File: src/rtl/cpu_isa_pkg.sv
// Shared CSE-BUBBLE ISA definitions: field positions, opcode/funct encodings,
// instruction IDs and the decoded-payload struct used by decode, control and ALU.
package cpu_isa_pkg;

  localparam int unsigned XLEN   = 32;
  localparam int unsigned OP_W   = 6;
  localparam int unsigned REG_W  = 5;
  localparam int unsigned IMM_W  = 16;
  localparam int unsigned TGT_W  = 26;

  localparam int unsigned OP_LSB  = 26;
  localparam int unsigned S_LSB   = 21;
  localparam int unsigned T_LSB   = 16;
  localparam int unsigned D_LSB   = 11;
  localparam int unsigned SH_LSB  = 6;
  localparam int unsigned FN_LSB  = 0;

  localparam logic [OP_W-1:0] OP_RTYPE = 6'b000001;
  localparam logic [OP_W-1:0] OP_J     = 6'b000010;
  localparam logic [OP_W-1:0] OP_JAL   = 6'b000011;
  localparam logic [OP_W-1:0] OP_BEQ   = 6'b000100;
  localparam logic [OP_W-1:0] OP_BNE   = 6'b000101;
  localparam logic [OP_W-1:0] OP_ADDI  = 6'b001000;
  localparam logic [OP_W-1:0] OP_ADDIU = 6'b001001;
  localparam logic [OP_W-1:0] OP_SLTI  = 6'b001010;
  localparam logic [OP_W-1:0] OP_ANDI  = 6'b001100;
  localparam logic [OP_W-1:0] OP_ORI   = 6'b001101;
  localparam logic [OP_W-1:0] OP_LW    = 6'b100011;
  localparam logic [OP_W-1:0] OP_SW    = 6'b101011;

  localparam logic [OP_W-1:0] FN_ADD  = 6'b000000;
  localparam logic [OP_W-1:0] FN_SUB  = 6'b000001;
  localparam logic [OP_W-1:0] FN_ADDU = 6'b000010;
  localparam logic [OP_W-1:0] FN_SUBU = 6'b000011;
  localparam logic [OP_W-1:0] FN_AND  = 6'b000100;
  localparam logic [OP_W-1:0] FN_OR   = 6'b000101;
  localparam logic [OP_W-1:0] FN_SLL  = 6'b000110;
  localparam logic [OP_W-1:0] FN_SRL  = 6'b000111;
  localparam logic [OP_W-1:0] FN_SLT  = 6'b001000;
  localparam logic [OP_W-1:0] FN_JR   = 6'b001001;

  typedef enum logic [4:0] {
    ID_ILLEGAL = 5'd0,
    ID_ADD     = 5'd1,
    ID_SUB     = 5'd2,
    ID_ADDU    = 5'd3,
    ID_SUBU    = 5'd4,
    ID_AND     = 5'd5,
    ID_OR      = 5'd6,
    ID_SLL     = 5'd7,
    ID_SRL     = 5'd8,
    ID_SLT     = 5'd9,
    ID_JR      = 5'd10,
    ID_ADDI    = 5'd11,
    ID_ADDIU   = 5'd12,
    ID_ANDI    = 5'd13,
    ID_ORI     = 5'd14,
    ID_LW      = 5'd15,
    ID_SW      = 5'd16,
    ID_BEQ     = 5'd17,
    ID_BNE     = 5'd18,
    ID_SLTI    = 5'd19,
    ID_J       = 5'd20,
    ID_JAL     = 5'd21
  } instr_id_e;

  typedef struct packed {
    logic [XLEN-1:0] id;
    logic [XLEN-1:0] rs;
    logic [XLEN-1:0] rt;
    logic [XLEN-1:0] rd;
    logic            illegal;
  } decode_t;

  function automatic logic [OP_W-1:0] f_op(input logic [XLEN-1:0] ir);
    return ir[OP_LSB +: OP_W];
  endfunction

  function automatic logic [XLEN-1:0] f_reg(input logic [XLEN-1:0] ir, input int unsigned lsb);
    return XLEN'(ir[lsb +: REG_W]);
  endfunction

  function automatic logic [XLEN-1:0] f_id(input instr_id_e id);
    return XLEN'(id);
  endfunction

endpackage

File: src/rtl/instr_decode_if.sv
// Instruction-in / decoded-operands-out bundle between the IR and the decoder.
interface instr_decode_if;
  import cpu_isa_pkg::*;

  logic            in_valid;
  logic [XLEN-1:0] ir;
  logic            out_valid;
  logic [XLEN-1:0] ID;
  logic [XLEN-1:0] rs;
  logic [XLEN-1:0] rt;
  logic [XLEN-1:0] rd;
  logic            illegal;

  modport master (
    output in_valid, ir,
    input  out_valid, ID, rs, rt, rd, illegal
  );

  modport slave (
    input  in_valid, ir,
    output out_valid, ID, rs, rt, rd, illegal
  );

endinterface

File: src/rtl/instr_decode_comb.sv
// Purely combinational decode of one instruction word into ID/operands/illegal.
module instr_decode_comb
  import cpu_isa_pkg::*;
(
  input  logic [XLEN-1:0] ir_i,
  output decode_t         dec_o
);

  logic [OP_W-1:0]  op;
  logic [OP_W-1:0]  fn;
  logic [XLEN-1:0]  s_ext;
  logic [XLEN-1:0]  t_ext;
  logic [XLEN-1:0]  d_ext;
  logic [XLEN-1:0]  sh_ext;
  logic [XLEN-1:0]  imm_sx;
  logic [XLEN-1:0]  imm_zx;
  logic [XLEN-1:0]  tgt_zx;

  assign op     = f_op(ir_i);
  assign fn     = ir_i[FN_LSB +: OP_W];
  assign s_ext  = f_reg(ir_i, S_LSB);
  assign t_ext  = f_reg(ir_i, T_LSB);
  assign d_ext  = f_reg(ir_i, D_LSB);
  assign sh_ext = f_reg(ir_i, SH_LSB);
  assign imm_sx = {{(XLEN-IMM_W){ir_i[IMM_W-1]}}, ir_i[IMM_W-1:0]};
  assign imm_zx = XLEN'(ir_i[IMM_W-1:0]);
  assign tgt_zx = XLEN'(ir_i[TGT_W-1:0]);

  always_comb begin
    dec_o = '0;
    unique case (op)
      OP_RTYPE: begin
        dec_o.rs = s_ext;
        dec_o.rt = t_ext;
        dec_o.rd = d_ext;
        unique case (fn)
          FN_ADD:  dec_o.id = f_id(ID_ADD);
          FN_SUB:  dec_o.id = f_id(ID_SUB);
          FN_ADDU: dec_o.id = f_id(ID_ADDU);
          FN_SUBU: dec_o.id = f_id(ID_SUBU);
          FN_AND:  dec_o.id = f_id(ID_AND);
          FN_OR:   dec_o.id = f_id(ID_OR);
          FN_SLL: begin
            dec_o.id = f_id(ID_SLL);
            dec_o.rs = sh_ext;
          end
          FN_SRL: begin
            dec_o.id = f_id(ID_SRL);
            dec_o.rs = sh_ext;
          end
          FN_SLT:  dec_o.id = f_id(ID_SLT);
          FN_JR: begin
            dec_o.id = f_id(ID_JR);
            dec_o.rt = '0;
            dec_o.rd = '0;
          end
          default: dec_o = '{id: '0, rs: '0, rt: '0, rd: '0, illegal: 1'b1};
        endcase
      end
      OP_ADDI, OP_ADDIU, OP_ANDI, OP_ORI, OP_LW, OP_SW, OP_BEQ, OP_BNE, OP_SLTI: begin
        dec_o.rs = s_ext;
        dec_o.rt = t_ext;
        dec_o.rd = imm_sx;
        unique case (op)
          OP_ADDI:  dec_o.id = f_id(ID_ADDI);
          OP_ADDIU: dec_o.id = f_id(ID_ADDIU);
          OP_ANDI: begin
            dec_o.id = f_id(ID_ANDI);
            dec_o.rd = imm_zx;
          end
          OP_ORI: begin
            dec_o.id = f_id(ID_ORI);
            dec_o.rd = imm_zx;
          end
          OP_LW:    dec_o.id = f_id(ID_LW);
          OP_SW:    dec_o.id = f_id(ID_SW);
          OP_BEQ:   dec_o.id = f_id(ID_BEQ);
          OP_BNE:   dec_o.id = f_id(ID_BNE);
          default:  dec_o.id = f_id(ID_SLTI);
        endcase
      end
      OP_J: begin
        dec_o.id = f_id(ID_J);
        dec_o.rd = tgt_zx;
      end
      OP_JAL: begin
        dec_o.id = f_id(ID_JAL);
        dec_o.rd = tgt_zx;
      end
      default: dec_o.illegal = 1'b1;
    endcase
  end

endmodule

File: src/rtl/instr_decode.sv
// Registered instruction decoder: one-cycle latency, results hold while in_valid is low.
module instr_decode
  import cpu_isa_pkg::*;
(
  input  logic           clk,
  input  logic           rst,
  instr_decode_if.slave  bus
);

  decode_t dec_c;
  decode_t dec_d;
  decode_t dec_q;
  logic    valid_d;
  logic    valid_q;

  instr_decode_comb u_comb (
    .ir_i  (bus.ir),
    .dec_o (dec_c)
  );

  // Invalid cycles keep the last decoded result visible downstream.
  assign dec_d   = bus.in_valid ? dec_c : dec_q;
  assign valid_d = bus.in_valid;

  always_ff @(posedge clk) begin
    if (rst) begin
      dec_q   <= '0;
      valid_q <= 1'b0;
    end else begin
      dec_q   <= dec_d;
      valid_q <= valid_d;
    end
  end

  assign bus.out_valid = valid_q;
  assign bus.ID        = dec_q.id;
  assign bus.rs        = dec_q.rs;
  assign bus.rt        = dec_q.rt;
  assign bus.rd        = dec_q.rd;
  assign bus.illegal   = dec_q.illegal;

endmodule

File: src/flat_wrapper.sv
// flat-port wrapper written by rule: the top's interface ports become plain ports
module instr_decode_flat import cpu_isa_pkg::*;
  (clk, rst, bus_in_valid, bus_ir, bus_out_valid, bus_ID, bus_rs, bus_rt, bus_rd, bus_illegal);
  instr_decode_if bus_i ();
  input  logic clk;
  input  logic rst;
  input wire logic [$bits(bus_i.in_valid)-1:0] bus_in_valid;
  input wire logic [$bits(bus_i.ir)-1:0] bus_ir;
  output wire logic [$bits(bus_i.out_valid)-1:0] bus_out_valid;
  output wire logic [$bits(bus_i.ID)-1:0] bus_ID;
  output wire logic [$bits(bus_i.rs)-1:0] bus_rs;
  output wire logic [$bits(bus_i.rt)-1:0] bus_rt;
  output wire logic [$bits(bus_i.rd)-1:0] bus_rd;
  output wire logic [$bits(bus_i.illegal)-1:0] bus_illegal;
  assign bus_i.in_valid = bus_in_valid;
  assign bus_i.ir = bus_ir;
  assign bus_out_valid = bus_i.out_valid;
  assign bus_ID = bus_i.ID;
  assign bus_rs = bus_i.rs;
  assign bus_rt = bus_i.rt;
  assign bus_rd = bus_i.rd;
  assign bus_illegal = bus_i.illegal;
  instr_decode u_core (.clk(clk), .rst(rst), .bus(bus_i));
endmodule
File: config.mk
export PLATFORM = ihp-sg13g2
export DESIGN_NAME = instr_decode_flat
export DESIGN_NICKNAME = d
export VERILOG_FILES = /design/src/rtl/cpu_isa_pkg.sv /design/src/rtl/instr_decode_if.sv /design/src/rtl/instr_decode_comb.sv /design/src/rtl/instr_decode.sv /design/src/flat_wrapper.sv
export SDC_FILE = /design/constraint.sdc
export NUM_CORES = 1
export LEC_CHECK = 0
export CORE_AREA = 35 35 179 254
export DETAILED_ROUTE_END_ITERATION = 10
export DIE_AREA = 0 0 214 289
export DONT_BUFFER_PORTS = 1
export HOLD_SLACK_MARGIN = 0.05
export PLACE_DENSITY = 0.52
export SKIP_CTS_REPAIR_TIMING = 1
export SLEW_MARGIN = 25
export SYNTH_ARGS = -nofsm -noshare
export SYNTH_HDL_FRONTEND = slang
export SYNTH_HIERARCHICAL = 1
export SYNTH_SLANG_ARGS = --single-unit
export TNS_END_PERCENT = 1
File: constraint.sdc
create_clock -name clk -period 3.6 [get_ports clk]
set_clock_uncertainty 0.1 [all_clocks]
set_input_delay 0.36 -clock clk [delete_from_list [all_inputs] [get_ports clk]]
set_output_delay 0.36 -clock clk [all_outputs]
set_load 0.005 [all_outputs]
Word level (Yosys, flattened, before mapping)
Cells that the tools add are included.
{"block": "op_classes", "n_eq_ne": 21, "n_reduce_logical": 9, "mux": 10}
{"cell": "case mux 32 bit (4 select lines)", "count": 1}
{"cell": "case mux 64 bit (2 select lines)", "count": 1}
{"cell": "case mux 32 bit (3 select lines)", "count": 1}
{"cell": "== test 6 x 4 -> 1 bit, second input constant", "count": 7}
{"cell": "case mux 4 bit (10 select lines)", "count": 1}
{"cell": "case mux 5 bit (8 select lines)", "count": 1}
{"cell": "2-to-1 mux 37 bit", "count": 1}
{"cell": "== test 6 x 3 -> 1 bit, second input constant", "count": 6}
{"cell": "2-to-1 mux 32 bit", "count": 1}
{"cell": "== test 6 x 2 -> 1 bit, second input constant", "count": 4}
{"cell": "OR reduction 9 bit", "count": 2}
{"cell": "== test 6 x 1 -> 1 bit, second input constant", "count": 2}
{"cell": "== test 6 bit, second input constant", "count": 2}
{"cell": "OR reduction 11 bit", "count": 1}
{"cell": "case mux 5 bit (2 select lines)", "count": 1}
{"cell": "OR reduction 10 bit", "count": 1}
{"cell": "OR reduction 8 bit", "count": 1}
{"cell": "logical NOT 6 bit", "count": 1}
{"cell": "OR reduction 2 bit", "count": 3}
{"cell": "case mux 1 bit (2 select lines)", "count": 1}
{"cell": "2-to-1 mux 1 bit", "count": 1}
{"block": "totals", "output_inout_bits": 130, "in_bits": 35, "register_bits": 130, "word_cells": 46}

Depth between registers and ports, before layout
Gate-level depths: netlist (run 1).
{"block": "depth", "word_depth": 4, "mapped_depth": 9, "ltp_nobuf": 7}

By module
The synthesis (run 1) kept the hierarchy.
{"mod": "instr_decode", "seq_area_each_um2": 6368.5, "area_per_inst_um2": 10489.0, "cells_each": 563, "n_inst": 1}
{"mod": "instr_decode_comb", "seq_area_each_um2": 0.0, "area_per_inst_um2": 1765.4, "cells_each": 206, "n_inst": 1}

Worst setup path before layout (run 1)
Ideal clock, no wire load.
{"block": "synth_path", "kind": "input port to flip-flop", "from": "in bus_ir[28]", "to": "reg u_core.dec_q (netlist bit u_core/bus.rt[0])", "path_stages": 8, "slack_ns": 2.129, "arrival_time_ns": 1.247, "path_buffers": 1, "t_required_ns": 3.376, "setup_time_ns": 0.124, "path_cell_list": "buf_8 -> or4_1 -> nor4_2 -> and2_2 -> or2_2 -> and2_1 -> nand2_1 -> a21oi_1"}
{"item": "start, declared", "line": "flat_wrapper.sv:8", "source": "input wire logic [$bits(bus_i.ir)-1:0] bus_ir;"}
{"item": "end signal, assigned", "line": "instr_decode.sv:27", "source": "dec_q <= '0;"}
{"item": "end signal, assigned", "line": "instr_decode.sv:30", "source": "dec_q <= dec_d;"}
{"item": "end, declared", "line": "instr_decode.sv:12", "source": "decode_t dec_q;"}

==> results of run 1 <==
[cells in the final DEF, fill, tap and decap left out]
| master | Yosys | routed |
|---|---|---|
| tielo | 1 | 81 |
| or2_2 | 1 | 1 |
| nor2_1 | 13 | 13 |
| a21oi_1 | 131 | 131 |
| buf_1 | 91 | 5 |
| xnor2_1 | 2 | 2 |
| a21o_1 | 15 | 15 |
| tiehi | 1 | 130 |
| nand4_1 | 1 | 1 |
| a221oi_1 | 1 | 1 |
| nor2_2 | 1 | 1 |
| dfrbpq_1 | 130 | 130 |
| nand2b_1 | 136 | 136 |
| inv_1 | 10 | 12 |
| nor4_1 | 2 | 2 |
| nor2b_1 | 10 | 10 |
| buf_16 | 3 | 19 |
| o21ai_1 | 20 | 20 |
| or2_1 | 1 | 1 |
| nand3b_1 | 2 | 2 |
| dlygate4sd3_1 | 0 | 1 |
| nand3_1 | 3 | 3 |
| or4_1 | 1 | 1 |
| and2_1 | 8 | 8 |
| a22oi_1 | 1 | 1 |
| nand2_1 | 137 | 137 |
| and2_2 | 1 | 1 |
| nor3_1 | 1 | 1 |
| and3_1 | 1 | 1 |
| nor4_2 | 1 | 1 |
| buf_8 | 23 | 33 |
[flip-flops by register name, summed over array words and instances, names as in the netlist]
signal / cells
u_core/bus.out_valid: 1
u_core/bus.ID: 32
u_core/bus.rt: 32
u_core/bus.rd: 32
u_core/bus.illegal: 1
u_core/bus.rs: 32
[metrics by stage]
step | util | total power [mW] | hold WS (ns) | instance area [um2] | instances
after floorplan | - | 2.24 | 0.188 | 13800 | 978
after global placement | 0.397 | 2.19 | 0.221 | 12300 | 846
after detailed placement | 0.397 | 2.19 | 0.227 | 12300 | 846
after CTS | 0.446 | 4.07 | -0.0127 | 13800 | 897
after global routing | 0.451 | 4.19 | 0.0556 | 13900 | 901
final | 0.451 | 4.05 | 0.0341 | 13900 | 901
[final timing paths]
| kind | end | slack [ns] | startpoint |
|---|---|---|---|
| hold / removal | u_core/bus.rd[25]$_SDFFE_PP0P_ | 0.03 | bus_in_valid |
| setup reg to reg | u_core/bus.ID[29]$_SDFFE_PP0P_ | 2.65 | u_core/bus.ID[29]$_SDFFE_PP0P_ |
| hold reg to reg | u_core/bus.rs[10]$_SDFFE_PP0P_ | 0.22 | u_core/bus.rs[10]$_SDFFE_PP0P_ |
| setup / recovery | u_core/bus.rd[10]$_SDFFE_PP0P_ | 2.25 | bus_ir[28] |
[layout make-up]
class	count	area, um2	share of cell area
clock inverter	2	10.9	0.000781
tie	211	1530	0.110
clock buffer	49	1500	0.108
multi-input combinational	490	4290	0.307
sequential	130	6370	0.457
timing repair buffer	9	189	0.0135
inverter	10	54.4	0.00390
[power by group through the flow]
stage | clock, mW | combinational (mW) | sequential, mW
finish | 1.85 | 0.136 | 2.06
global placement | 0 | 0.108 | 2.08
detailed placement | 0 | 0.110 | 2.08
global route | 1.96 | 0.157 | 2.07
CTS | 1.89 | 0.111 | 2.07
floorplan | 0 | 0.181 | 2.06
[metal layers]
layer	global-route usage	up-vias
Metal1	-	2548
Metal2	0.133	2077
Metal3	0.0860	62
Metal4	0	0
Metal5	0	-
[worst max-delay path: stages]
cell	delay, ns
nor2_1	0.13
nand2_1	0.08
nor3_1	0.24
nor2_2	0.10
buf_1	0.16
buf_1	0.18
nor2_1	0.09
nand2_1	0.07
a21oi_1	0.08
[cell families after synthesis]
| group | count (synthesis) | synth area share |
|---|---|---|
| AO/OA/AOI/OAI | 168 | 0.129 |
| AND/OR/NAND/NOR | 320 | 0.218 |
| other | 2 | 0.00118 |
| XOR/XNOR | 2 | 0.00237 |
| buffers and inverters | 147 | 0.129 |
| flip-flops | 130 | 0.520 |
[cells in the mapped netlist (all sizes together)]
library cell,n,area [um2]
a21o,15,191
a21oi,131,1190
a221oi,1,14.5
a22oi,1,10.8
and2,9,83.5
and3,1,12.7
buf,137,1530
dfrbpq,130,6370
inv,10,54.4
nand2,137,994
nand2b,136,1230
nand3,3,27.2
nand3b,2,25.4
nand4,1,10.9
nor2,14,105
nor2b,10,90.7
nor3,1,9.07
nor4,3,43.5
o21ai,20,181
or2,2,20.0
or4,1,14.5
tiehi,1,7.26
tielo,1,7.26
xnor2,2,29.0
==> impl_metrics.json, run 1 <==
{
  "status": "finished, violations left",
  "violations": "max-fanout violations",
  "fin_crit_ns": 1.35,
  "nWellTaps": 0,
  "ys_seq_elements": 130,
  "vias_per_cell": 5.20,
  "area_delta_synth_final_pct": 13.8,
  "drv_fanout": 4,
  "min_path_cells": 2,
  "avgSynthCellArea_um2": 15.9,
  "first_pass_iters": 4,
  "leakage_nw": 1130,
  "grt_pass1_wl_um": 36100,
  "critPathMaxFanout": 9,
  "synth_cells": 769,
  "wl_per_cell_um": 28.8,
  "num_vias": 4687,
  "antenna_found_initial": 0,
  "wl_metal4_um": 490,
  "first_iter_violations": 259,
  "synth-seq-area-share": 0.520,
  "antennaDiodeCount": 0,
  "ys_types": 32,
  "peakVddDrop_mv": 4.74,
  "place_congestion": 0.523,
  "worst_ep_arrival_time_ns": 1.48,
  "start_util": 0.396,
  "fmax_mhz": 742,
  "cts_tree": "built",
  "cts_made_buffers": 49,
  "crit_path_start_kind": "input port",
  "worstSetupPathType": "in2reg",
  "fillCellCount": 1857,
  "dieArea_um2": 61800,
  "io_pins": 165,
  "postRouteAntennaNets": 0,
  "slew_headroom": 0.834,
  "cts.clk_slew.worst_paths_ns": 0.02,
  "ys_warn_count": 5,
  "drt-metal2-wl_um": 13700,
  "hold_path_class": "in2reg",
  "powerDensity_nw_per_um2": 291,
  "clock_sinks": 130,
  "setup_viol": 0,
  "die_y_um": 289,
  "grt_start_max_net_pins": 260,
  "internal-power_mw": 3.41,
  "wl_um": 26000,
  "cap_violations": 0,
  "combPwrFrac": 0.034,
  "drc": 0,
  "p_seq_frac": 0.509,
  "netlist_area_um2": 12300,
  "rsz0062_at_grt": "false",
  "drive_gt1_frac": 0.0622,
  "coreArea_um2": 30900,
  "clock_latency_ns": 0.35,
  "p_clk_frac": 0.457,
  "finalCritPeriodShare": 0.374,
  "die_w_um": 214,
  "grt_use_total": 0.0536,
  "io_buffer_count": 0,
  "preCtsSetupSlack_ns": 1.89,
  "clockBufferDepth": 3,
  "dp_hpwl_um": 18600,
  "globalRouteOverflowTotal": 0,
  "slew_violations": 0,
  "cts-root-buf": "buf_8",
  "rows": 57,
  "worstMarginPinSlew_ns": 0.416,
  "finalSetupTns_ns": 0,
  "cp-end-kind": "flip-flop",
  "grt_pass1_vias": 4527,
  "switching_share": 0.159,
  "metal3_length_um": 11800,
  "p_sw_mw": 0.643,
  "nets": 936,
  "htree_levels": 5,
  "cp.required_ns": 3.73,
  "finalHoldViolations": 0,
  "top_layer": "Metal4",
  "reg2reg_depth": 3,
  "setup_ws_ns": 2.25
}
Note: power is estimated with default switching activity, not from simulation.
==> inputs of run 2 (changes only) <==
--- a/config.mk
+++ b/config.mk
@@ -10,7 +10,7 @@
 export DIE_AREA = 0 0 214 289
 export DONT_BUFFER_PORTS = 1
 export HOLD_SLACK_MARGIN = 0.05
-export PLACE_DENSITY = 0.52
+export PLACE_DENSITY = 0.54
 export SKIP_CTS_REPAIR_TIMING = 1
 export SLEW_MARGIN = 25
 export SYNTH_ARGS = -nofsm -noshare
==> constraint.sdc (replaced) <==
create_clock -name clk -period 1.2 [get_ports clk]
set_clock_uncertainty 0.1 [all_clocks]
set_input_delay 0.12 -clock clk [delete_from_list [all_inputs] [get_ports clk]]
set_output_delay 0.12 -clock clk [all_outputs]
set_load 0.005 [all_outputs]
==> impl_metrics.json, run 2 (same netlist as run 1, synthesis figures left out) <==
{
  "status": "finished, violations left",
  "violations": "negative hold slack, max-fanout violations",
  "cts-root-buf": "buf_8",
  "crit_path_start_kind": "input port",
  "io_pins": 165,
  "clock_sinks": 130,
  "drive_gt1_frac": 0.0603,
  "nets": 1047,
  "peakVddDrop_mv": 8.39,
  "powerDensity_nw_per_um2": 792,
  "metal2_usage": 0.128,
  "nWellTaps": 0,
  "drv_fanout": 4,
  "cts.clk_slew.worst_paths_ns": 0.03,
  "cpPeakStageDelay_ns": 0.37,
  "dp_hpwl_um": 17800,
  "worstSetupPathType": "in2reg",
  "io_buffer_count": 0,
  "path_delay_family": "buffers and inverters",
  "instances_no_fill": 1012,
  "postRouteAntennaNets": 0,
  "cp.required_ns": 1.35,
  "grt_pass1_vias": 4599,
  "rrSetupSlack_ns": 0.23,
  "finalHoldViolations": 47,
  "drc": 0,
  "worstMarginPinSlew_ns": 0.600,
  "antennaDiodeCount": 0,
  "hold_path_class": "in2reg",
  "utilization": 0.506,
  "coreArea_um2": 30900,
  "clock_latency_ns": 0.36,
  "fmax_mhz": 871,
  "crit_top_cell": "buf_1",
  "cts_made_buffers": 49,
  "die_y_um": 289,
  "wl_um": 27900,
  "leakage_nw": 1050,
  "slew_headroom": 0.761,
  "final_cell_mix": "nand2_1, nand2b_1, a21oi_1, dfrbpq_1, tiehi",
  "slew_violations": 0,
  "reg2reg_depth": 3,
  "die_w_um": 214,
  "grt_start_max_net_pins": 260,
  "grt_use_metal3": 0.0881,
  "clockBufferDepth": 3,
  "place_congestion": 0.528,
  "wl_per_cell_um": 27.6,
  "layout_commonest_cell": "nand2_1",
  "globalRouteOverflowTotal": 0,
  "grt_pass1_wl_um": 36100,
  "wl_metal4_um": 525,
  "worst-path-buf-inv": 3,
  "drt-metal2-wl_um": 14600,
  "finalCritPeriodShare": 0.957,
  "cp_cell_sequence": "nand2b_1, o21ai_1, a21o_1, buf_1, nor2_2, buf_1, nor2b_1, nand2_1, a21oi_1, dlygate4sd3_1",
  "num_vias": 5091,
  "vias_per_cell": 5.03,
  "metal3_length_um": 12800,
  "cts_tree": "built",
  "dieArea_um2": 61800,
  "critPathMaxFanout": 9,
  "setup_viol": 0,
  "fin_crit_ns": 1.15,
  "cap_violations": 0,
  "start_util": 0.396,
  "cp-end-kind": "flip-flop",
  "timing.hold.ws_ns": -0.0558,
  "grt_use_total": 0.0532,
  "top_usage_layer": "Metal2",
  "crit_cells": 10,
  "first_pass_iters": 4,
  "min_path_cells": 3,
  "htree_levels": 5,
  "crit_path_top_delay_cell": "dlygate4sd3_1",
  "rows": 57,
  "first_iter_violations": 238,
  "gr-usage-metal4": 0,
  "area_delta_synth_final_pct": 27.6,
  "place_inst": 863,
  "worst_ep_arrival_time_ns": 1.29,
  "antenna_found_initial": 0
}
[run 2: changes by cell type in the layout (fill, tap and decap cells not counted)]
cell           before  now
buf_16             19   18
buf_1               5   16
dlygate4sd3_1       1   96
buf_4               0    2
buf_2               0    1
buf_8              33   36
[run 2: layout make-up]
class	count	area (um2)
Timing Repair Buffer	120	1880
Fill cell	1808	15300
Inverter	10	54.4
Tie cell	211	1530
Clock buffer	49	1500
Multi-Input combinational cell	490	4290
Sequential cell	130	6370
Clock inverter	2	10.9
[run 2: final timing paths]
path / endpoint / start
worst max-delay path: u_core/bus.rd[15]$_SDFFE_PP0P_ / bus_ir[31]
worst max register to register: u_core/bus.rs[5]$_SDFFE_PP0P_ / u_core/bus.rs[5]$_SDFFE_PP0P_
worst min-delay path: u_core/bus.rd[25]$_SDFFE_PP0P_ / bus_in_valid
worst min register to register: u_core/bus.rt[18]$_SDFFE_PP0P_ / u_core/bus.rt[18]$_SDFFE_PP0P_
[run 2: per-stage QoR]
stage / total power [mW] / setup WS [ns] / setup TNS, ns / cell area, um2 / hold slack (ns)
CTS: 12.2 / 0.318 / 0 / 14000 / -0.255
global placement: 6.59 / -0.0441 / -0.272 / 12500 / 0.142
floorplan: 6.72 / -0.0313 / -0.199 / 13800 / 0.175
detailed placement: 6.59 / -0.0685 / -0.879 / 12500 / 0.149
finish: 12.4 / 0.0520 / 0 / 15600 / -0.0558
global route: 12.8 / -0.0137 / -0.0137 / 15600 / 0.0543
[run 2: tightest hold or removal path: cells and delay by family]
kind	cells	cell delay [ns]
compound gates	1	0.05
buf+inv	1	0.12
simple gates	1	0.05
[run 2: metal layers]
metal	share of wire	vias up
Metal4	0.019	0
Metal1	-	2772
Metal3	0.46	49
Metal5	0	-
Metal2	0.52	2270
[run 2: power breakdown]
group	internal (mW)	switching, mW
clock	3.95	1.62
sequential	6.08	0.103
combinational	0.353	0.272
total	10.4	2.00
==> inputs of run 3 (changes only) <==
--- a/config.mk
+++ b/config.mk
@@ -6,6 +6,8 @@
 export NUM_CORES = 1
 export LEC_CHECK = 0
 export CORE_AREA = 35 35 179 254
+export CTS_BUF_LIST = sg13g2_buf_4 sg13g2_buf_8
+export CTS_CLUSTER_SIZE = 4
 export DETAILED_ROUTE_END_ITERATION = 10
 export DIE_AREA = 0 0 214 289
 export DONT_BUFFER_PORTS = 1
==> impl_metrics.json, run 3 (same netlist as run 1, synthesis figures left out) <==
{
  "first_pass_iters": 4,
  "peakVddDrop_mv": 16.7,
  "crit_path_start_kind": "input port",
  "seq_area_um2": 6370,
  "postRouteAntennaNets": 0,
  "dp_hpwl_um": 17800,
  "slew_headroom": 0.920,
  "cts_tree": "built",
  "drc": 0,
  "rows": 57,
  "io_buffer_count": 0,
  "wl_per_cell_um": 27.2,
  "layout_commonest_cell": "nand2_1",
  "cap_violations": 0,
  "hold_path_class": "in2reg",
  "leakage_nw": 1070,
  "clockBufferDepth": 3,
  "drt-metal2-wl_um": 14500,
  "finalHoldViolations": 13,
  "cp_cell_sequence": "dlygate4sd3_1, buf_16, a21oi_1, dlygate4sd3_1",
  "metal3_length_um": 12400,
  "coreArea_um2": 30900,
  "rsz0062_at_grt": "false",
  "finalSetupTns_ns": 0,
  "wl_um": 27100,
  "cp-end-kind": "flip-flop",
  "clock_sinks": 130,
  "stdcell_area_um2": 15100,
  "violations": "negative hold slack, max-fanout violations",
  "die_w_um": 214,
  "nets": 1032,
  "grt_start_max_net_pins": 260,
  "path_delay_family": "buffers and inverters",
  "antenna_found_initial": 0,
  "status": "finished, violations left",
  "drive_gt1_frac": 0.0622,
  "dieArea_um2": 61800,
  "instances_no_fill": 997,
  "worstSetupPathType": "in2reg",
  "area_delta_synth_final_pct": 23.0,
  "switching_share": 0.161,
  "vias_per_cell": 5.05,
  "die_y_um": 289,
  "cp.required_ns": 1.28,
  "worstMarginPinSlew_ns": 0.199,
  "globalRouteOverflowTotal": 0,
  "htree_levels": 5,
  "p_seq_frac": 0.551,
  "worst_ep_arrival_time_ns": 1.17,
  "fmax_mhz": 915,
  "p_sw_mw": 1.81,
  "rrSetupSlack_ns": 0.21,
  "drv_fanout": 4,
  "placed_area_um2": 12500,
  "combPwrFrac": 0.054,
  "cts_made_buffers": 49,
  "crit_path_top_delay_cell": "dlygate4sd3_1",
  "utilization": 0.487,
  "cpPeakStageDelay_ns": 0.43,
  "final_cell_mix": "nand2_1, nand2b_1, a21oi_1, dfrbpq_1, tiehi",
  "multi_input_area_um2": 4290,
  "clock_latency_ns": 0.29,
  "critPathMaxFanout": 82,
  "grt_use_total": 0.0530,
  "timing.hold.ws_ns": -0.0353,
  "place_congestion": 0.528,
  "num_vias": 5038,
  "internal-power_mw": 9.41,
  "cts-root-buf": "buf_8",
  "powerDensity_nw_per_um2": 744,
  "nWellTaps": 0,
  "io_pins": 165,
  "place_inst": 863,
  "grt_pass1_vias": 4597,
  "grt_pass1_wl_um": 36000,
  "finalCritPeriodShare": 0.911,
  "worst-path-buf-inv": 3,
  "fin_crit_ns": 1.09,
  "first_iter_violations": 230,
  "crit_top_cell": "dlygate4sd3_1",
  "setup_viol": 0,
  "p_clk_frac": 0.394,
  "wl_metal4_um": 254,
  "antennaDiodeCount": 0,
  "fillCellCount": 1839,
  "slew_violations": 0,
  "start_util": 0.396,
  "cts.clk_slew.worst_paths_ns": 0.02
}
-- run 3: worst reg2reg max path, stage delays in order, from the launching register on --
cell,delay (ns)
dfrbpq_1,0.21
nand2b_1,0.08
a21oi_1,0.09
dlygate4sd3_1,0.39
-- run 3: cell type report --
| cell class | instances | area share |
|---|---|---|
| clock buffers | 49 | 0.0767 |
| clock inverters | 2 | 0.000722 |
| multi-input cells | 490 | 0.284 |
| inverters | 10 | 0.00361 |
| flip-flops and latches | 130 | 0.422 |
| repair buffers | 105 | 0.111 |
| tie cells | 211 | 0.102 |
-- run 3: path summary, 6_finish.rpt --
path | from | to | cells past startpoint
hold reg to reg | u_core/bus.rt[21]$_SDFFE_PP0P_ | u_core/bus.rt[21]$_SDFFE_PP0P_ | 2
setup reg to reg | u_core/bus.ID[28]$_SDFFE_PP0P_ | u_core/bus.ID[28]$_SDFFE_PP0P_ | 3
setup / recovery | rst | u_core/bus.rs[6]$_SDFFE_PP0P_ | 4
hold / removal | bus_in_valid | u_core/bus.rs[11]$_SDFFE_PP0P_ | 2
-- run 3: metrics by stage --
step | worst slack, ns | power, mW
after global placement | -0.0441 | 6.59
after CTS | 0.249 | 11.1
final | 0.107 | 11.2
after global routing | 0.0204 | 11.6
after floorplan | -0.0313 | 6.72
after detailed placement | -0.0685 | 6.59
-- run 3: metal layers --
metal / part of all wire / GRT usage
Metal5: 0 / 0
Metal4: 0.0094 / 0
Metal3: 0.46 / 0.0879
Metal2: 0.53 / 0.128
-- run 3: power by group through the flow --
stage | registers (mW) | clock network, mW | logic (mW)
2_1_floorplan | 6.18 | 0 | 0.544
3_3_place_gp | 6.25 | 0 | 0.343
3_5_place_dp | 6.25 | 0 | 0.346
4_1_cts | 6.20 | 4.54 | 0.348
5_1_grt | 6.21 | 4.74 | 0.684
6_report | 6.19 | 4.43 | 0.610
